The PDK used here is ASAP7 with modified .lib files: the timing, capacitance and power values were changed, while the .lef, .gds and wire RC files are unchanged. All results below are for the modified .lib, and differ from what the original PDK gives.

--- src/rtl/imem_fetch_ctrl.sv ---
// Instruction-fetch sequencer for a synchronous-read instruction memory.
// Owns the fetch PC, tracks the one-cycle read latency and buffers one word across decode stalls.
module imem_fetch_ctrl #(
  parameter int unsigned ADDR_W   = 16,
  parameter int unsigned MEM_SIZE = 1515,
  parameter int unsigned RESET_PC = 0
) (
  input  logic              clk,
  input  logic              rst_n,
  input  logic              start,
  input  logic              stall,
  input  logic              redirect,
  input  logic [ADDR_W-1:0] redirect_pc,
  output logic [ADDR_W-1:0] mem_addr,
  input  logic [31:0]       mem_rd,
  output logic [31:0]       inst,
  output logic [ADDR_W-1:0] inst_pc,
  output logic              inst_valid,
  output logic              busy,
  output logic              fault
);

  localparam int unsigned DATA_W = 32;
  localparam int unsigned CMP_W  = ((ADDR_W > 32) ? ADDR_W : 32) + 1;

  typedef enum logic [1:0] {IDLE, FETCH, FAULT} state_t;

  state_t              state, state_nxt;
  logic [ADDR_W-1:0]   mem_addr_nxt;
  logic                pend, pend_nxt;
  logic [ADDR_W-1:0]   pend_pc, pend_pc_nxt;
  logic                skid_v, skid_v_nxt;
  logic [DATA_W-1:0]   skid, skid_nxt;
  logic [ADDR_W-1:0]   skid_pc, skid_pc_nxt;
  logic [DATA_W-1:0]   inst_nxt;
  logic [ADDR_W-1:0]   inst_pc_nxt;
  logic                inst_valid_nxt;
  logic                fault_nxt;
  logic                addr_ok_c;
  logic                rpc_ok_c;

  assign addr_ok_c = CMP_W'(mem_addr) < CMP_W'(MEM_SIZE);
  assign rpc_ok_c  = CMP_W'(redirect_pc) < CMP_W'(MEM_SIZE);

  // State register
  always_ff @(posedge clk or negedge rst_n) begin
    if (!rst_n) state <= IDLE;
    else        state <= state_nxt;
  end

  // Next-state, issue, capture and skid control; redirect > stall > normal
  always_comb begin
    state_nxt      = state;
    mem_addr_nxt   = mem_addr;
    pend_nxt       = 1'b0;
    pend_pc_nxt    = pend_pc;
    skid_v_nxt     = skid_v;
    skid_nxt       = skid;
    skid_pc_nxt    = skid_pc;
    inst_nxt       = inst;
    inst_pc_nxt    = inst_pc;
    inst_valid_nxt = inst_valid;
    fault_nxt      = fault;
    case (state)
      IDLE: begin
        if (start) begin
          state_nxt    = FETCH;
          mem_addr_nxt = ADDR_W'(RESET_PC);
        end
      end
      default: begin
        if (redirect) begin
          skid_v_nxt     = 1'b0;
          inst_valid_nxt = 1'b0;
          mem_addr_nxt   = redirect_pc;
          state_nxt      = rpc_ok_c ? FETCH : FAULT;
          fault_nxt      = !rpc_ok_c;
        end else begin
          // pend and skid_v are never both set, so at most one source feeds inst
          if (pend && stall && inst_valid) begin
            skid_nxt    = mem_rd;
            skid_pc_nxt = pend_pc;
            skid_v_nxt  = 1'b1;
          end else if (pend) begin
            inst_nxt       = mem_rd;
            inst_pc_nxt    = pend_pc;
            inst_valid_nxt = 1'b1;
          end else if (!stall && skid_v) begin
            inst_nxt    = skid;
            inst_pc_nxt = skid_pc;
            skid_v_nxt  = 1'b0;
          end else if (!stall) begin
            inst_valid_nxt = 1'b0;
          end
          if (state == FETCH && !stall && !skid_v) begin
            if (addr_ok_c) begin
              pend_nxt     = 1'b1;
              pend_pc_nxt  = mem_addr;
              mem_addr_nxt = mem_addr + ADDR_W'(1);
            end else begin
              state_nxt = FAULT;
              fault_nxt = 1'b1;
            end
          end
        end
      end
    endcase
  end

  // Datapath and output registers
  always_ff @(posedge clk or negedge rst_n) begin
    if (!rst_n) begin
      mem_addr   <= ADDR_W'(RESET_PC);
      pend       <= 1'b0;
      pend_pc    <= '0;
      skid_v     <= 1'b0;
      skid       <= '0;
      skid_pc    <= '0;
      inst       <= '0;
      inst_pc    <= '0;
      inst_valid <= 1'b0;
      busy       <= 1'b0;
      fault      <= 1'b0;
    end else begin
      mem_addr   <= mem_addr_nxt;
      pend       <= pend_nxt;
      pend_pc    <= pend_pc_nxt;
      skid_v     <= skid_v_nxt;
      skid       <= skid_nxt;
      skid_pc    <= skid_pc_nxt;
      inst       <= inst_nxt;
      inst_pc    <= inst_pc_nxt;
      inst_valid <= inst_valid_nxt;
      busy       <= (state_nxt == FETCH);
      fault      <= fault_nxt;
    end
  end

endmodule

--- config.mk ---
export PLATFORM = asap7
export DESIGN_NAME = imem_fetch_ctrl
export DESIGN_NICKNAME = d
export VERILOG_FILES = /design/src/rtl/imem_fetch_ctrl.sv
export SDC_FILE = /design/constraint.sdc
export NUM_CORES = 1
export LEC_CHECK = 0
export BUFFER_PORTS_ARGS = -buffer_cell BUFx2_ASAP7_75t_R
export CORE_MARGIN = 1.5
export CORE_UTILIZATION = 55
export CORNER = WC
export CTS_CLUSTER_SIZE = 30
export DETAILED_ROUTE_END_ITERATION = 8
export HOLD_SLACK_MARGIN = 10.0
export PLACE_DENSITY = 0.76
export SLEW_MARGIN = 30
export SYNTH_ARGS = -nofsm -noshare
export SYNTH_HDL_FRONTEND = slang
export SYNTH_SLANG_ARGS = --single-unit
export WC_NLDM_LIB_FILES = /design/modified/asap7sc7p5t_AO_RVT_SS_nldm_211120.lib /design/modified/asap7sc7p5t_INVBUF_RVT_SS_nldm_220122.lib /design/modified/asap7sc7p5t_OA_RVT_SS_nldm_211120.lib /design/modified/asap7sc7p5t_SIMPLE_RVT_SS_nldm_211120.lib /design/modified/asap7sc7p5t_SEQ_RVT_SS_nldm_220123.lib
--- constraint.sdc ---
# times in ps, capacitances in fF
create_clock -name clk -period 705 [get_ports clk]
set_input_delay 35.25 -clock clk [delete_from_list [all_inputs] [get_ports clk]]
set_output_delay 35.25 -clock clk [all_outputs]
set_load 0.5 [all_outputs]
--- asap7_excerpts/config.mk ---
# From asap7/config.mk (excerpt)
# A value set with ?= is a default, which the design's own settings replace.
export DONT_USE_CELLS          = *x1p*_ASAP7* *xp*_ASAP7*
export DONT_USE_CELLS          += SDF* ICG*
export MIN_ROUTING_LAYER       ?= M2
export MIN_CLK_ROUTING_LAYER   ?= M4
export MAX_ROUTING_LAYER       ?= M7
--- asap7_excerpts/tech.lef ---
# From asap7/lef/asap7_tech_1x_201209.lef (excerpt)
LAYER M1
  TYPE ROUTING ;
  DIRECTION VERTICAL ;
  PITCH 0.036 ;
  WIDTH 0.018 ;
END M1
LAYER M2
  TYPE ROUTING ;
  DIRECTION HORIZONTAL ;
  WIDTH 0.018 ;
  PITCH 0.045 0.036 ;
END M2
LAYER M3
  TYPE ROUTING ;
  DIRECTION VERTICAL ;
  PITCH 0.036 ;
  WIDTH 0.018 ;
END M3
LAYER M4
  TYPE ROUTING ;
  DIRECTION HORIZONTAL ;
  PITCH 0.048 ;
  WIDTH 0.024 ;
END M4
LAYER M5
  TYPE ROUTING ;
  DIRECTION VERTICAL ;
  PITCH 0.048 ;
  WIDTH 0.024 ;
END M5
LAYER M6
  TYPE ROUTING ;
  DIRECTION HORIZONTAL ;
  PITCH 0.064 ;
  WIDTH 0.032 ;
END M6
LAYER M7
  TYPE ROUTING ;
  DIRECTION VERTICAL ;
  PITCH 0.064 ;
  WIDTH 0.032 ;
  TYPE ROUTING ;
  DIRECTION VERTICAL ;
END M7
# From asap7/lef/asap7sc7p5t_28_R_1x_220121a.lef (excerpt)
SITE asap7sc7p5t
  CLASS CORE ;
  SIZE 0.054 BY 0.270 ;
END asap7sc7p5t
--- asap7_excerpts/setRC.tcl ---
# From asap7/setRC.tcl (excerpt)
# kohm/um and fF/um, for estimates until the routed wires are extracted.
set_layer_rc -layer M2 -resistance 4.62311E-02 -capacitance 1.84542E-01
set_layer_rc -layer M3 -resistance 3.63251E-02 -capacitance 1.53955E-01
set_layer_rc -layer M4 -resistance 2.03083E-02 -capacitance 1.89434E-01
set_layer_rc -layer M5 -resistance 1.93005E-02 -capacitance 1.71593E-01
set_layer_rc -layer M6 -resistance 1.18619E-02 -capacitance 1.76146E-01
set_layer_rc -layer M7 -resistance 1.25311E-02 -capacitance 1.47030E-01
set_wire_rc -signal -resistance 3.23151E-02 -capacitance 1.73323E-01
set_wire_rc -clock -resistance 5.13971E-02 -capacitance 1.44549E-01
--- asap7_excerpts/modified/cells.lib ---
/* modified .lib: these are not the original PDK's values */
/* Excerpt of the modified library that the flow read. It holds, for a selection of cell families,
   the type with the most total area after synthesis (run 1). Some cells of the worst setup path
   after synthesis (run 1) are included. Delay tables are given for some arcs of that path, cut to
   the rows and columns near its slews and loads. Where several tables fit an arc's edges, the
   slowest sets its delay; tables that set no delay on this path are left out. The other tables are
   samples, cut to their first index points. Units and nominal conditions, the same in each file,
   are given once. Everything else is left out. */
/* /design/modified/asap7sc7p5t_AO_RVT_SS_nldm_211120.lib (modified) */
library (asap7sc7p5t_AO_RVT_SS_nldm_211120) {
  delay_model : table_lookup;
  capacitive_load_unit (1,ff);
  leakage_power_unit : "1pW";
  time_unit : "1ps";
  voltage_unit : "1V";
  nom_voltage : 0.63;
  lu_table_template (delay_template_7x7_x1) {
    variable_1 : input_net_transition;
    variable_2 : total_output_net_capacitance;
  }
  power_lut_template (power_template_7x7_x1) {
    variable_1 : input_transition_time;
    variable_2 : total_output_net_capacitance;
  }
  cell (AO21x1_ASAP7_75t_R) {
    area : 0.08748;
    leakage_power () {
      value : 2409.31;
    }
    pin (Y) {
      direction : output;
      function : "(A1 * A2) + (B)";
      timing () {
        related_pin : "A2";
        timing_sense : positive_unate;
        timing_type : combinational;
        cell_rise (delay_template_7x7_x1) {
          index_1 ("40, 80, 160");
          index_2 ("0.72, 1.44");
          values ( \
            "46.6328, 53.6757", \
            "56.7017, 63.8779", \
            "71.2151, 78.6169" \
          );
        }
      }
      internal_power () {
        related_pin : "B";
        when : "(!A1 * !A2)";
        rise_power (power_template_7x7_x1) {
          index_1 ("5, 10");
          index_2 ("0.72, 1.44");
          values ( \
            "0.0437607, 0.0451963", \
            "0.0424931, 0.0439842" \
          );
        }
      }
    }
    pin (A1) {
      direction : input;
      capacitance : 0.586537;
    }
    pin (A2) {
      direction : input;
      capacitance : 0.602207;
    }
    pin (B) {
      direction : input;
      capacitance : 0.603221;
    }
  }
}
/* /design/modified/asap7sc7p5t_INVBUF_RVT_SS_nldm_220122.lib (modified) */
library (asap7sc7p5t_INVBUF_RVT_SS_nldm_211120) {
  lu_table_template (delay_template_7x7_x1) {
    variable_1 : input_net_transition;
    variable_2 : total_output_net_capacitance;
  }
  cell (BUFx2_ASAP7_75t_R) {
    area : 0.0729;
    leakage_power () {
      value : 1885.9;
    }
    pin (Y) {
      direction : output;
      function : "A";
      timing () {
        related_pin : "A";
        timing_sense : positive_unate;
        timing_type : combinational;
        cell_rise (delay_template_7x7_x1) {
          index_1 ("40, 80, 160");
          index_2 ("5.76, 11.52");
          values ( \
            "59.9423, 81.5255", \
            "72.0845, 93.8199", \
            "88.8406, 110.707" \
          );
        }
      }
    }
    pin (A) {
      direction : input;
      capacitance : 0.521695;
    }
  }
  cell (INVx1_ASAP7_75t_R) {
    area : 0.04374;
    leakage_power () {
      value : 636.442;
    }
    pin (Y) {
      direction : output;
      function : "!A";
      timing () {
        related_pin : "A";
        timing_sense : negative_unate;
        timing_type : combinational;
        cell_rise (delay_template_7x7_x1) {
          index_1 ("80, 160, 320");
          index_2 ("0.72, 1.44");
          values ( \
            "43.837, 59.0425", \
            "57.4167, 78.492", \
            "74.6551, 103.654" \
          );
        }
      }
    }
    pin (A) {
      direction : input;
      capacitance : 0.630855;
    }
  }
}
/* /design/modified/asap7sc7p5t_OA_RVT_SS_nldm_211120.lib (modified) */
library (asap7sc7p5t_OA_RVT_SS_nldm_211120) {
  lu_table_template (delay_template_7x7_x1) {
    variable_1 : input_net_transition;
    variable_2 : total_output_net_capacitance;
  }
  power_lut_template (power_template_7x7_x1) {
    variable_1 : input_transition_time;
    variable_2 : total_output_net_capacitance;
  }
  cell (OA21x2_ASAP7_75t_R) {
    area : 0.10206;
    leakage_power () {
      value : 4766.75;
    }
    pin (Y) {
      direction : output;
      function : "(A1 * B) + (A2 * B)";
      timing () {
        related_pin : "B";
        timing_sense : positive_unate;
        timing_type : combinational;
        when : "(A1 * !A2)";
        cell_rise (delay_template_7x7_x1) {
          index_1 ("10, 20, 40");
          index_2 ("1.44, 2.88");
          values ( \
            "36.991, 43.5255", \
            "39.8189, 46.3659", \
            "45.4119, 51.955" \
          );
        }
      }
      internal_power () {
        related_pin : "B";
        when : "(!A1 * A2)";
        rise_power (power_template_7x7_x1) {
          index_1 ("5, 10, 20");
          index_2 ("1.44, 2.88");
          values ( \
            "0.119759, 0.12502", \
            "0.118083, 0.123159", \
            "0.115253, 0.119849" \
          );
        }
      }
    }
    pin (A1) {
      direction : input;
      capacitance : 0.666907;
    }
    pin (A2) {
      direction : input;
      capacitance : 0.705801;
    }
    pin (B) {
      direction : input;
      capacitance : 0.69109;
    }
  }
}
/* /design/modified/asap7sc7p5t_SIMPLE_RVT_SS_nldm_211120.lib (modified) */
library (asap7sc7p5t_SIMPLE_RVT_SS_nldm_211120) {
  lu_table_template (delay_template_7x7_x1) {
    variable_1 : input_net_transition;
    variable_2 : total_output_net_capacitance;
  }
  cell (AND2x2_ASAP7_75t_R) {
    area : 0.08748;
    leakage_power () {
      value : 4200.74;
    }
    pin (Y) {
      direction : output;
      function : "(A * B)";
      timing () {
        related_pin : "B";
        timing_sense : positive_unate;
        timing_type : combinational;
        cell_rise (delay_template_7x7_x1) {
          index_1 ("40, 80, 160");
          index_2 ("2.88, 5.76");
          values ( \
            "81.0842, 99.1717", \
            "98.0633, 116.498", \
            "121.417, 139.538" \
          );
        }
      }
    }
    pin (A) {
      direction : input;
      capacitance : 0.51462;
    }
    pin (B) {
      direction : input;
      capacitance : 0.563946;
    }
  }
  cell (NAND2x1_ASAP7_75t_R) {
    area : 0.08748;
    leakage_power () {
      value : 1346.27;
    }
    pin (Y) {
      direction : output;
      function : "(!A) + (!B)";
      timing () {
        related_pin : "A";
        timing_sense : negative_unate;
        timing_type : combinational;
        cell_rise (delay_template_7x7_x1) {
          index_1 ("5, 10, 20");
          index_2 ("0.72, 1.44, 2.88");
          values ( \
            "20.6818, 27.2397, 40.0792", \
            "22.9535, 29.5678, 42.4605", \
            "27.8414, 34.4155, 47.3087" \
          );
        }
      }
    }
    pin (A) {
      direction : input;
      capacitance : 0.989642;
    }
    pin (B) {
      direction : input;
      capacitance : 0.989155;
    }
  }
  cell (NOR2x1_ASAP7_75t_R) {
    area : 0.08748;
    leakage_power () {
      value : 2488.66;
    }
    pin (Y) {
      direction : output;
      function : "(!A * !B)";
      timing () {
        related_pin : "A";
        timing_sense : negative_unate;
        timing_type : combinational;
        cell_rise (delay_template_7x7_x1) {
          index_1 ("5, 10");
          index_2 ("0.72, 1.44");
          values ( \
            "15.3392, 20.4543", \
            "17.1345, 22.2875" \
          );
        }
      }
    }
    pin (A) {
      direction : input;
      capacitance : 0.987215;
    }
    pin (B) {
      direction : input;
      capacitance : 1.00344;
    }
  }
  cell (OR3x1_ASAP7_75t_R) {
    area : 0.08748;
    leakage_power () {
      value : 1382;
    }
    pin (Y) {
      direction : output;
      function : "(A) + (B) + (C)";
      timing () {
        related_pin : "A";
        timing_sense : positive_unate;
        timing_type : combinational;
        cell_rise (delay_template_7x7_x1) {
          index_1 ("5, 10");
          index_2 ("0.72, 1.44");
          values ( \
            "28.6837, 35.9503", \
            "31.284, 38.5864" \
          );
        }
      }
    }
    pin (A) {
      direction : input;
      capacitance : 0.61508;
    }
    pin (B) {
      direction : input;
      capacitance : 0.572211;
    }
    pin (C) {
      direction : input;
      capacitance : 0.572795;
    }
  }
  cell (TIEHIx1_ASAP7_75t_R) {
    area : 0.04374;
    leakage_power () {
      value : 1.42194;
    }
    pin (H) {
      direction : output;
      function : "1";
    }
  }
  cell (XNOR2x1_ASAP7_75t_R) {
    area : 0.17496;
    leakage_power () {
      value : 3988.36;
    }
    pin (Y) {
      direction : output;
      function : "(A * B) + (!A * !B)";
      timing () {
        related_pin : "A";
        timing_sense : positive_unate;
        timing_type : combinational;
        when : "B";
        cell_rise (delay_template_7x7_x1) {
          index_1 ("5, 10");
          index_2 ("0.72, 1.44");
          values ( \
            "28.7903, 32.2593", \
            "30.2538, 33.6422" \
          );
        }
      }
    }
    pin (A) {
      direction : input;
      capacitance : 1.86675;
    }
    pin (B) {
      direction : input;
      capacitance : 1.87857;
    }
  }
}
/* /design/modified/asap7sc7p5t_SEQ_RVT_SS_nldm_220123.lib (modified) */
library (asap7sc7p5t_SEQ_RVT_SS_nldm_220123) {
  lu_table_template (delay_template_7x7) {
    variable_1 : input_net_transition;
    variable_2 : total_output_net_capacitance;
  }
  power_lut_template (passive_power_template_7x1) {
    variable_1 : input_transition_time;
  }
  cell (DFFASRHQNx1_ASAP7_75t_R) {
    area : 0.37908;
    leakage_power () {
      value : 7448.17;
    }
    pin (QN) {
      direction : output;
      function : "IQN";
      timing () {
        related_pin : "CLK";
        timing_sense : non_unate;
        timing_type : rising_edge;
        cell_fall (delay_template_7x7) {
          index_1 ("5, 10");
          index_2 ("1.44, 2.88, 5.76, 11.52");
          values ( \
            "115.711, 134.023, 160.533, 202.672", \
            "118.102, 136.417, 162.909, 205.095" \
          );
        }
      }
    }
    pin (CLK) {
      direction : input;
      capacitance : 0.48172;
      internal_power () {
        when : "(!D * !RESETN * !SETN * !QN)";
        rise_power (passive_power_template_7x1) {
          index_1 ("5, 10");
          values ( \
            "0.154956, 0.153808" \
          );
        }
      }
    }
    pin (D) {
      direction : input;
      capacitance : 0.58587;
    }
    pin (RESETN) {
      direction : input;
      capacitance : 0.781468;
    }
    pin (SETN) {
      direction : input;
      capacitance : 1.13932;
    }
    ff (IQN,IQNN) {
      clear : "!SETN";
      clocked_on : "CLK";
      next_state : "!D";
      preset : "!RESETN";
    }
  }
}
Results with the modified .lib:
## Word-level counts from Yosys, hierarchy flattened

Cells that the tools add are included.

| cells by class | value |
|---|---|
| add/subtract/negate cells | 1 |
| $lt $le $gt $ge | 2 |
| equality and inequality tests | 8 |
| mux-type cells | 31 |
| bitwise operators | 3 |
| reduce and logical (&&, ||, !) cells | 21 |

Operator list:

| cell | number |
|---|---|
| 16-bit 2-to-1 mux | 7 |
| 32-bit 2-to-1 mux | 2 |
| 16-bit by 11-bit < comparator with 1-bit output (second input constant) | 2 |
| 16-bit by 1-bit adder with 16-bit output (second input constant) | 1 |
| 1-bit 2-to-1 mux | 16 |
| 2-bit 2-to-1 mux | 6 |
| 3-bit AND reduction | 4 |
| 4-bit AND reduction | 3 |
| 3-bit nonzero test | 3 |
| 2-bit != test (second input constant) | 3 |
| 1-bit logical AND | 5 |
| 2-bit by 1-bit == test with 1-bit output (second input constant) | 2 |
| 2-bit nonzero test | 2 |
| 1-bit zero test | 3 |
| 3-bit by 1-bit != test with 1-bit output (second input constant) | 1 |
| 3-bit by 2-bit != test with 1-bit output (second input constant) | 1 |
| 3-bit != test (second input constant) | 1 |
| 1-bit NOT | 3 |
| 2-bit zero test | 1 |

| storage, ports and cells | value |
|---|---|
| register bits after elaboration | 135 |
| input bits | 53 |
| output and inout bits | 67 |
| word-level logic and storage cells | 78 |

## Depth between registers and ports, before layout

Gate-level depths: netlist (run 1).

| logic depth | value |
|---|---|
| depth after elaboration | 7 |
| gate-level depth with buffers | 8 |

## Least setup slack after synthesis (run 1)

No wires, ideal clock.

| timing path | value |
|---|---|
| kind | register to register |
| from | register state[0] |
| to | register pend_pc[7] |
| library setup time | 45.7 ps |
| arrival | 552.5 ps |
| required time | 659.3 ps |
| slack | 106.8 ps |
| cell stages (with the launch flop) | 7 |
| clock period less this slack | 598.2 ps |
| cell sequence | DFFASRHQNx1 > INVx1 > AND4x1 > AND2x2 > BUFx2 > AO21x1 > OA21x2 |

| between the ends | value |
|---|---|
| longest elaborated chain between the ends | 4 |

Ends and longest elaborated chain:

| what | line | RTL |
|---|---|---|
| start: declaration | 28 | `state_t state, state_nxt;` |
| start signal: assignment | 48 | `else state <= state_nxt;` |
| 2-bit by 1-bit == test with 1-bit output | 95 | `if (state == FETCH && !stall && !skid_v) begin` |
| 1-bit logical AND (2 in a row) | 95 |  |
| 4-bit AND reduction (no line) (*) | -- |  |
| end signal: assignment | 127 | `pend_pc <= pend_pc_nxt;` |
| end: declaration | 31 | `logic [ADDR_W-1:0] pend_pc, pend_pc_nxt;` |

Mark *: on every way between the ends. The rest lies on a longest branch, timed or not.
A chain may end at the register's enable or synchronous reset.

## Final worst setup path (run 1)

| timing path | value |
|---|---|
| from | register state[0] |
| to | register pend_pc[14] |

Same word-level chain as after synthesis.

## The excerpt's cells in the synthesized netlist (run 1)

Cells by type:

| cell type | number | total area (µm²) |
|---|---|---|
| DFFASRHQNx1 | 135 | 51.176 |
| AO21x1 | 108 | 9.448 |
| OA21x2 | 71 | 7.246 |
| NOR2x1 | 70 | 6.124 |
| NAND2x1 | 69 | 6.036 |
| INVx1 | 91 | 3.980 |
| BUFx2 | 32 | 2.333 |
| AND2x2 | 9 | 0.787 |
| OR3x1 | 9 | 0.787 |
| XNOR2x1 | 1 | 0.175 |
| TIEHIx1 | 1 | 0.044 |
| other types (23) | 82 | 9.448 |
| total | 678 | 97.584 |

## Worst setup path after synthesis (run 1), arc by arc

No wires, ideal clock.

| start of the path | value |
|---|---|
| kind | register to register |
| launch clock arrival | 0.0 ps |

Arc by arc:

| cell type | timing arc | edges | slew at the input (ps) | load (fF) | arc delay (ps) |
|---|---|---|---|---|---|
| DFFASRHQNx1 | CLK -> QN | rise -> fall | 0.0 | 4.18 | 143.6 |
| INVx1 | A -> Y | fall -> rise | 93.2 | 1.33 | 59.7 |
| AND4x1 | A -> Y | rise -> rise | 72.8 | 1.05 | 107.5 |
| AND2x2 | B -> Y | rise -> rise | 52.3 | 3.17 | 88.1 |
| BUFx2 | A -> Y | rise -> rise | 56.4 | 6.02 | 65.9 |
| AO21x1 | A2 -> Y | rise -> rise | 56.5 | 0.69 | 50.5 |
| OA21x2 | B -> Y | rise -> rise | 24.5 | 0.59 | 37.2 |

| end of the path | value |
|---|---|
| arrival | 552.5 ps |
| required time | 659.3 ps |
| slack | 106.8 ps |

Results with the modified .lib:
==> results.py, run 1 <==
metrics = {
    "run_status": {
        "outcome": "completed",
    },
    "placement": {
        "count_of_input_and_output_buffers": 119,
        "dp_worst_setup_slack_ps": -14.23,
        "placed_cell_area_um2": 112.8,
        "dpl.hpwl_um": 1392,
        "place_congestion": 0.5476,
    },
    "floorplanning": {
        "core_region_area_um2": 172.2,
        "design.die.area_um2": 266.3,
        "num_rows": 48,
        "initial_utilization_pct": 56.68,
        "die_height_um": 16.32,
        "ioPinCount": 120,
        "die_width_um": 16.32,
    },
    "timing": {
        "final_max_tran_viols": 0,
        "final_period_minus_worst_setup_slack_ps": 665.4,
        "max_freq_mhz": 1503,
        "worst_slack_ps": 39.56,
        "post-route-period-util_pct": 94.39,
        "slew-limit-headroom_pct": 28.26,
        "fin_worst_skew_ps": 9.841,
        "setup_viol": 0,
        "worstMarginPinSlew_ps": 229.6,
        "final_report_hold_violation_count": 0,
        "grt_setup_unrepaired": "no",
    },
    "setup_path": {
        "cp_data_required_time_ps": 836,
        "critical_path.startpoint_type": "flop",
        "critPathCaptureType": "flop",
        "critical_path.max_fanout": 17,
        "worst_ep_arrival_time_ps": 797,
        "worstSetupPathType": "reg -> reg",
    },
    "detailed_routing": {
        "vias": 7707,
        "drt-initial-drc-count": 269,
        "ratio_of_routed_vias_to_standard_cells": 6.548,
        "route.detailed.wl_per_inst_um": 1.867,
        "drt_pre_antenna_iters": 3,
        "drt-total-wl_um": 2197,
        "ant_nets": 0,
        "remaining_drc_errors": 0,
    },
    "logic_synthesis": {
        "syn-mean-instance-area_um2": 0.1439,
        "yosys_warnings": 1,
        "yosys_register_bits": 135,
        "ys_async_sr_fraction_pct": 100.0,
        "synth.cell_area_um2": 97.58,
        "synth.yosys.seq_area_share_pct": 52.44,
        "ys_types": 34,
        "post_syn_instances": 678,
        "synth_largest_type_area_fraction_pct": 52.44,
        "ys_dominant_reg_cell": "DFFASRHQNx1",
        "synthTopCellsByArea": "DFFASRHQNx1 (52%), AO21x1 (9.7%), OA21x2 (7.4%)",
        "yosysTopAreaCell": "DFFASRHQNx1",
    },
    "finish": {
        "diodes": 0,
        "filler_cell_count": 817,
        "synthesis_to_finish_area_growth_pct": 33.09,
        "drive_above_1_share_pct": 39.69,
        "final_cell_mix": "BUFx2 (269), DFFASRHQNx1 (135), TIEHIx1 (135)",
        "post_layout_inst_area_um2": 129.9,
        "layout.cells.most_common": "BUFx2",
        "layout.nets": 1121,
    },
    "pwr": {
        "power_density_nw_per_um2": 3941,
        "p_leak_uw": 1.902,
        "vdd_ir_drop_max_uv": 1433,
    },
    "clock_network": {
        "post_cts.repair.setup_buffers": 0,
        "ctsRootBufferMaster": "BUFx4",
        "tritoncts.num_buffers": 17,
        "cts.path.max_buffers": 2,
        "clock_sink_total": 135,
        "clkSlewWorstSetupHoldPaths_ps": 28,
        "cts_max_level": 4,
        "tritoncts": "done",
        "worst_skew_pair.late_latency_ps": 147,
    },
    "worst_hold_path": {
        "hold_path.class": "in -> reg",
    },
    "global_route": {
        "grt_start_max_net_pins": 97,
        "globalRoute.totalOverflow": 0,
        "grt_use_total_pct": 10.02,
        "first_global_vias": 7346,
        "grt_first_pass_wirelength_um": 3534,
    },
    "job": {
        "maxCapViolCount": 0,
    },
}
## metal layers
metal	vias to the layer above	share of wire, %	routed length, µm	global-route usage [%]
M2	4188	34	749	22.31
M1	2867	-	-	-
M3	578	51	1130	20.92
M4	74	11	235	2.628
M5	0	3.8	83	2.992
M6	0	0	0	0
M7	-	0	0	0
## kinds of logic after synthesis
group,count (synthesis),share of synthesized area [%]
buffers and inverters,135,7.635
AO/OA/AOI/OAI,226,23.04
flip-flops,135,52.44
other,1,0.04482
AND/OR/NAND/NOR,178,16.33
XOR/XNOR,3,0.5080
## sequential cells by signal (all words and copies together) (netlist names), 2 cells and up
signal    flops
pend_pc      16
mem_addr     16
state         2
inst         32
inst_pc      16
skid_pc      16
skid         32
## report_power, final
part | leakage [µW] | internal [µW] | switching [µW]
Clock | 0.0854 | 63.0 | 76.4
Sequential | 0.620 | 165 | 24.9
Combinational | 1.20 | 81.2 | 99.8
## per-stage QoR
stage	TNS, ps	util [%]	total power (µW)	instances	hold WS [ps]
2_1_floorplan	0	-	303.8	812	-1.190
3_3_place_gp	0	65.55	359.9	995	69.23
3_5_place_dp	-67.46	65.55	363.1	995	68.65
4_1_cts	0	74.20	512.0	1167	10.10
5_1_grt	0	75.44	534.9	1177	10.36
6_report	0	75.44	511.8	1177	12.62
## repair_timing
action	in CTS	in global routing
hold endpoints to repair	168	18
gates cloned	0	0
pin swaps	1	0
endpoints found under the setup margin	6	2
hold buffers	140	6
## Yosys cell counts, types with 3 or more instances
master / number
NOR2x1: 70
OA21x2: 71
OR3x1: 9
BUFx2: 32
AND4x1: 4
BUFx3: 7
INVx1: 91
OR4x1: 4
NAND2x1: 69
AOI211x1: 3
AO22x1: 3
OR2x2: 5
AND3x1: 3
AO32x1: 12
DFFASRHQNx1: 135
AND2x2: 9
AO21x1: 108
OA211x2: 22
## final timing paths
path                             startpoint     endpoint  slack [ps]  cells after the start
worst max-delay path               state[0]  pend_pc[14]          40                      5
worst min-delay path             mem_rd[23]     inst[23]          13                      6
worst max register to register     state[0]  pend_pc[14]          40                      5
worst min register to register  skid_pc[11]  skid_pc[11]         145                      2
max in group asynchronous             rst_n  mem_addr[5]         496                      8
min in group asynchronous             rst_n     inst[21]          28                      6
## critical path, cell delays in order (launching register included)
cell,delay [ps]
DFFASRHQNx1,165
INVx1,73
AND4x1,126
AND2x4,106
NAND2x2,78
AND2x2,99
## cell type report
| class | count | area, µm² | share of cell area, % |
|---|---|---|---|
| multi-input cells | 407 | 39.03 | 30.05 |
| flip-flops and latches | 135 | 51.18 | 39.40 |
| inverters | 93 | 4.097 | 3.154 |
| tie cells | 135 | 5.905 | 4.546 |
| well taps | 96 | 2.799 | 2.155 |
| clock inverters | 13 | 0.9769 | 0.7521 |
| repair buffers | 279 | 22.34 | 17.20 |
| clock buffers | 19 | 3.558 | 2.739 |
Note: power is estimated with default switching activity, not from simulation.
==> inputs of run 2 (changes only) <==
--- a/config.mk
+++ b/config.mk
@@ -13,6 +13,7 @@
 export DETAILED_ROUTE_END_ITERATION = 8
 export HOLD_SLACK_MARGIN = 10.0
 export PLACE_DENSITY = 0.76
+export REMOVE_ABC_BUFFERS = 1
 export SLEW_MARGIN = 30
 export SYNTH_ARGS = -nofsm -noshare
 export SYNTH_HDL_FRONTEND = slang
Results with the modified .lib:
==> results.py, run 2 (synthesized netlist as in run 1, its figures left out) <==
metrics = {
    "run_status": {
        "outcome": "completed",
    },
    "global_route": {
        "grt_first_pass_wirelength_um": 3400,
        "first_global_vias": 7017,
        "globalRoute.totalOverflow": 0,
        "grt_use_total_pct": 9.628,
        "grt_start_max_net_pins": 107,
    },
    "setup_path": {
        "cp_data_required_time_ps": 806,
        "biggest_cell_delay_along_the_critical_path_ps": 141,
        "critPathSlowestCell": "DFFASRHQNx1",
        "cp_top_family": "simple AND/OR/NAND/NOR gates",
        "critical_path.max_fanout": 13,
        "worstSetupPathType": "reg -> reg",
        "worst_ep_arrival_time_ps": 787,
        "crit_buf_inv": 0,
        "r2r_slack_ps": 19,
        "crit_chain": "OR2x2 -> OR5x1 -> OA211x2 -> NOR2x1 -> AO32x1",
        "critical_path.startpoint_type": "flop",
        "critPathCaptureType": "flop",
    },
    "finish": {
        "layout.cells.most_common": "BUFx2",
        "diodes": 0,
        "footprint_of_the_flip_flops_and_latches_um2": 51.18,
        "final_cell_mix": "BUFx2 (269), DFFASRHQNx1 (135), TIEHIx1 (135)",
        "drive_above_1_share_pct": 39.76,
        "filler_cell_count": 809,
        "largest_registers": "inst (32), skid (32)",
        "total_area_of_multi_input_combinational_cells_um2": 39.03,
        "synthesis_to_finish_area_growth_pct": 33.78,
        "layout.nets": 1124,
    },
    "clock_network": {
        "cts.path.max_buffers": 2,
        "ctsRootBufferMaster": "BUFx4",
        "worst_skew_pair.late_latency_ps": 148,
        "clkSlewWorstSetupHoldPaths_ps": 29,
        "post_cts.repair.setup_buffers": 0,
        "cts_max_level": 4,
        "tritoncts.num_buffers": 17,
        "tritoncts": "done",
        "clock_sink_total": 135,
    },
    "timing": {
        "final_report_hold_violation_count": 0,
        "final_max_tran_viols": 0,
        "setup_tns_ps": 0,
        "hold-worst-slack_ps": 15.27,
        "worstMarginPinSlew_ps": 227.9,
        "max_freq_mhz": 1459,
        "grt_setup_unrepaired": "no",
        "post-route-period-util_pct": 97.25,
        "setup_viol": 0,
        "slew-limit-headroom_pct": 28.79,
        "final_period_minus_worst_setup_slack_ps": 685.6,
        "fin_worst_skew_ps": 10.49,
    },
    "detailed_routing": {
        "dr_wl_m4_um": 241,
        "ant_nets": 0,
        "drt-initial-drc-count": 248,
        "drt_m2_wl_um": 764,
        "m3_layer_wire_length_in_the_routed_design_um": 1046,
        "route.detailed.wl_per_inst_um": 1.784,
        "dr.max_layer_used": "M5",
        "remaining_drc_errors": 0,
        "vias": 7588,
        "drt-total-wl_um": 2105,
        "drt_pre_antenna_iters": 4,
        "ratio_of_routed_vias_to_standard_cells": 6.431,
    },
    "floorplanning": {
        "ioPinCount": 120,
        "die_width_um": 16.32,
        "core_region_area_um2": 172.2,
        "design.die.area_um2": 266.3,
        "die_height_um": 16.32,
        "num_rows": 48,
        "initial_utilization_pct": 56.68,
    },
    "placement": {
        "place_congestion": 0.5578,
        "dpl.hpwl_um": 1350,
        "count_of_input_and_output_buffers": 119,
    },
    "pwr": {
        "p_leak_uw": 1.934,
        "power_density_nw_per_um2": 3956,
        "vdd_ir_drop_max_uv": 1544,
    },
    "job": {
        "maxCapViolCount": 0,
    },
    "worst_hold_path": {
        "hold_path.class": "in -> reg",
    },
}
## run 2: changes by cell type in the layout (fill, tap and decap cells not counted), sizes merged
cell	before	now
BUF	298	300
INV	106	107
## run 2: worst reg2reg max path: cells and delay by family, from the launching register on
kind	cells	stage delay, ps
DFF	1	141
AOI/OAI and AO/OA	2	199
and+or+nand+nor	3	300
## run 2: final cells by class
| cell class | instances | area share (%) |
|---|---|---|
| well taps | 96 | 2.144 |
| tie cells | 135 | 4.523 |
| inverters | 93 | 3.138 |
| repair buffers | 282 | 17.48 |
| flip-flops and latches | 135 | 39.20 |
| multi-input cells | 407 | 29.90 |
| clock buffers | 18 | 2.669 |
| clock inverters | 14 | 0.9493 |
## run 2: per-stage QoR
step	worst slack, ps	instances	utilization, %	instance area [µm²]	power, µW
6_report	19.40	1180	75.83	130.5	516.4
5_1_grt	2.258	1180	75.83	130.5	539.5
4_1_cts	10.15	1171	74.40	128.1	516.7
3_5_place_dp	18.83	999	65.67	113.1	362.6
3_3_place_gp	30.85	999	65.65	113.0	360.0
2_1_floorplan	-1211	770	-	100.1	301.1
## run 2: path summary, 6_finish.rpt
path,start,to,cells past startpoint
worst max-delay path,mem_addr[6],mem_addr[14],5
worst min-delay path,mem_rd[29],inst[29],6
worst max register to register,mem_addr[6],mem_addr[14],5
worst min register to register,skid_pc[14],skid_pc[14],2
max in group asynchronous,rst_n,inst_pc[4],7
min in group asynchronous,rst_n,inst[5],6
## run 2: metal layers
metal  GRT usage, %  vias up
M7                0        -
M4            2.923       65
M5            2.290        0
M6                0        0
M1                -     2873
M3            19.39      506
M2            22.46     4144
## run 2: power by group
group	total, µW	switching (µW)	internal, µW
sequential	190	24.5	165
combinational	182	99.3	81.4
clock	145	81.2	63.5
total	516	205	310
## run 2: what timing repair did
item,in CTS,in global routing
setup endpoints to repair,0,15
hold buffers,140,3
hold endpoints to repair,188,15
==> inputs of run 3 (changes only) <==
--- a/config.mk
+++ b/config.mk
@@ -5,6 +5,7 @@
 export SDC_FILE = /design/constraint.sdc
 export NUM_CORES = 1
 export LEC_CHECK = 0
+export ABC_AREA = 1
 export BUFFER_PORTS_ARGS = -buffer_cell BUFx2_ASAP7_75t_R
 export CORE_MARGIN = 1.5
 export CORE_UTILIZATION = 55
Results with the modified .lib:
==> results.py, run 3 <==
metrics = {
    "logic_synthesis": {
        "yosysTopAreaCell": "DFFASRHQNx1",
        "post_syn_instances": 755,
        "yosys-top-cells-count": "NOR2x1 (172), DFFASRHQNx1 (135), INVx1 (97), AO21x1 (88), NAND2x1 (57)",
        "ys_dominant_reg_cell": "DFFASRHQNx1",
        "synth_largest_type_area_fraction_pct": 48.17,
        "ys_types": 31,
        "yosys_warnings": 1,
        "synthTopCellsByArea": "DFFASRHQNx1 (48%), NOR2x1 (14%), AO21x1 (7.2%)",
        "yosys_register_bits": 135,
        "syn-mean-instance-area_um2": 0.1407,
        "ys_async_sr_fraction_pct": 100.0,
        "synth.yosys.seq_area_share_pct": 48.17,
        "synthMostInstantiatedCell": "NOR2x1",
        "synth.cell_area_um2": 106.2,
    },
    "global_route": {
        "grt_first_pass_wirelength_um": 3394,
        "grt_start_max_net_pins": 98,
        "globalRoute.totalOverflow": 0,
        "first_global_vias": 7108,
        "grt_use_total_pct": 8.848,
    },
    "finish": {
        "final_cell_mix": "BUFx2 (272), NOR2x1 (171), DFFASRHQNx1 (135), TIEHIx1 (135), INVx1 (96)",
        "layout.cells.most_common": "BUFx2",
        "largest_registers": "inst (32), skid (32)",
        "synthesis_to_finish_area_growth_pct": 31.16,
        "filler_cell_count": 972,
        "diodes": 0,
        "post_layout_inst_area_um2": 139.3,
        "footprint_of_the_flip_flops_and_latches_um2": 51.18,
        "total_area_of_multi_input_combinational_cells_um2": 46.58,
        "layout.nets": 1211,
        "drive_above_1_share_pct": 33.73,
    },
    "detailed_routing": {
        "ant_nets": 0,
        "drt_m2_wl_um": 800,
        "ratio_of_routed_vias_to_standard_cells": 6.061,
        "route.detailed.wl_per_inst_um": 1.621,
        "drt-total-wl_um": 2059,
        "drt-initial-drc-count": 144,
        "m3_layer_wire_length_in_the_routed_design_um": 995,
        "vias": 7697,
        "drt_pre_antenna_iters": 3,
        "remaining_drc_errors": 0,
        "dr_wl_m4_um": 213,
    },
    "clock_network": {
        "tritoncts": "done",
        "worst_skew_pair.late_latency_ps": 146,
        "clock_sink_total": 135,
        "ctsRootBufferMaster": "BUFx4",
        "tritoncts.num_buffers": 17,
        "clkSlewWorstSetupHoldPaths_ps": 26,
        "cts_max_level": 4,
        "cts.path.max_buffers": 2,
    },
    "floorplanning": {
        "design.die.area_um2": 285.5,
        "initial_utilization_pct": 55.59,
        "core_region_area_um2": 191.1,
        "die_width_um": 16.90,
        "ioPinCount": 120,
        "num_rows": 51,
        "die_height_um": 16.90,
    },
    "timing": {
        "worstMarginPinSlew_ps": 207.1,
        "hold-worst-slack_ps": 16.17,
        "setup_tns_ps": 0,
        "final_max_tran_viols": 0,
        "post-route-period-util_pct": 94.70,
        "final_period_minus_worst_setup_slack_ps": 667.7,
        "max_freq_mhz": 1498,
        "final_report_hold_violation_count": 0,
        "slew-limit-headroom_pct": 35.29,
        "fin_worst_skew_ps": 9.729,
        "grt_setup_unrepaired": "no",
        "setup_viol": 0,
    },
    "setup_path": {
        "critical_path.most_common_cell": "NOR2x1",
        "worstSetupPathType": "reg -> reg",
        "cp_data_required_time_ps": 804,
        "crit_buf_inv": 2,
        "crit_chain": "NOR2x1 -> NOR2x1 -> INVx1 -> NOR2x1 -> OAI21x1 -> NOR2x2 -> INVx4 -> NOR2x2 -> NOR2x1 -> NOR2x1",
        "cp_top_family": "simple AND/OR/NAND/NOR gates",
        "critPathSlowestCell": "DFFASRHQNx1",
        "r2r_slack_ps": 37,
        "critPathCaptureType": "flop",
        "critical_path.startpoint_type": "flop",
        "critical_path.max_fanout": 17,
        "biggest_cell_delay_along_the_critical_path_ps": 156,
        "worst_ep_arrival_time_ps": 767,
    },
    "placement": {
        "count_of_input_and_output_buffers": 119,
        "place_congestion": 0.5384,
        "dpl.hpwl_um": 1345,
        "placed_cell_area_um2": 123.0,
    },
    "pwr": {
        "vdd_ir_drop_max_uv": 1521,
        "p_leak_uw": 2.163,
        "power_density_nw_per_um2": 3723,
    },
    "job": {
        "maxCapViolCount": 0,
    },
    "worst_hold_path": {
        "hold_path.class": "in -> reg",
    },
    "run_status": {
        "outcome": "completed",
    },
}
-- run 3: routing by layer --
metal	up-vias	GRT usage [%]	share of wire (%)
M1	3033	-	-
M2	4182	21.00	39
M3	428	17.42	48
M4	54	3.026	10
M5	0	1.974	2.4
M6	0	0	0
M7	-	0	0
-- run 3: tightest hold or removal path, stage by stage --
cell and delay, ps:
BUFx2 26, BUFx2 31, INVx1 37, OAI22x1 27
NOR2x1 19, NOR2x1 16
-- run 3: area by class of cell --
type                            count  share of cell area (%)
Tie cell                          135                   4.238
Multi-Input combinational cell    473                   33.43
Clock inverter                     10                  0.4918
Clock buffer                       19                   2.585
Timing Repair Buffer              290                   16.85
Inverter                          106                   3.537
Tap cell                          102                   2.135
Sequential cell                   135                   36.73
-- run 3: report_power, final --
part	total [µW]	switching [µW]	internal, µW	leakage, µW
Clock	134	71.5	62.5	0.0819
Sequential	188	29.2	158	0.673
Combinational	197	124	71.5	1.41
Total	519	225	292	2.16
-- run 3: path summary, 6_finish.rpt --
kind / start / to / cells past startpoint
max in group asynchronous: rst_n / skid[14] / 9
max reg2reg: mem_addr[9] / pend_pc[0] / 10
min in group asynchronous: rst_n / inst[16] / 6
min reg2reg: pend_pc[11] / pend_pc[11] / 1
min: redirect_pc[4] / mem_addr[4] / 6
max: mem_addr[9] / pend_pc[0] / 10
-- run 3: cells by family after synthesis --
family / synth area share, %
AOI/OAI and AO/OA: 19.21
DFF: 48.17
and+or+nand+nor: 24.58
buffers and inverters: 7.988
other: 0.04117
-- run 3: timing repair --
action | 4_1_cts | 5_1_grt
hold endpoints to repair | 158 | 3
setup endpoints to repair | 0 | 30
hold buffers | 145 | 3
setup buffers | 0 | 1
-- run 3: through the flow --
| stage | utilization [%] | std cells | power [µW] | worst slack [ps] |
|---|---|---|---|---|
| 6_report | 72.91 | 1270 | 518.8 | 37.35 |
| 5_1_grt | 72.91 | 1270 | 543.4 | 5.670 |
| 4_1_cts | 72.21 | 1263 | 520.6 | 9.391 |
| 3_5_place_dp | 64.39 | 1089 | 379.1 | 42.94 |
| 3_3_place_gp | 63.99 | 1087 | 376.4 | 58.79 |
| 2_1_floorplan | - | 849 | 324.2 | -1495 |
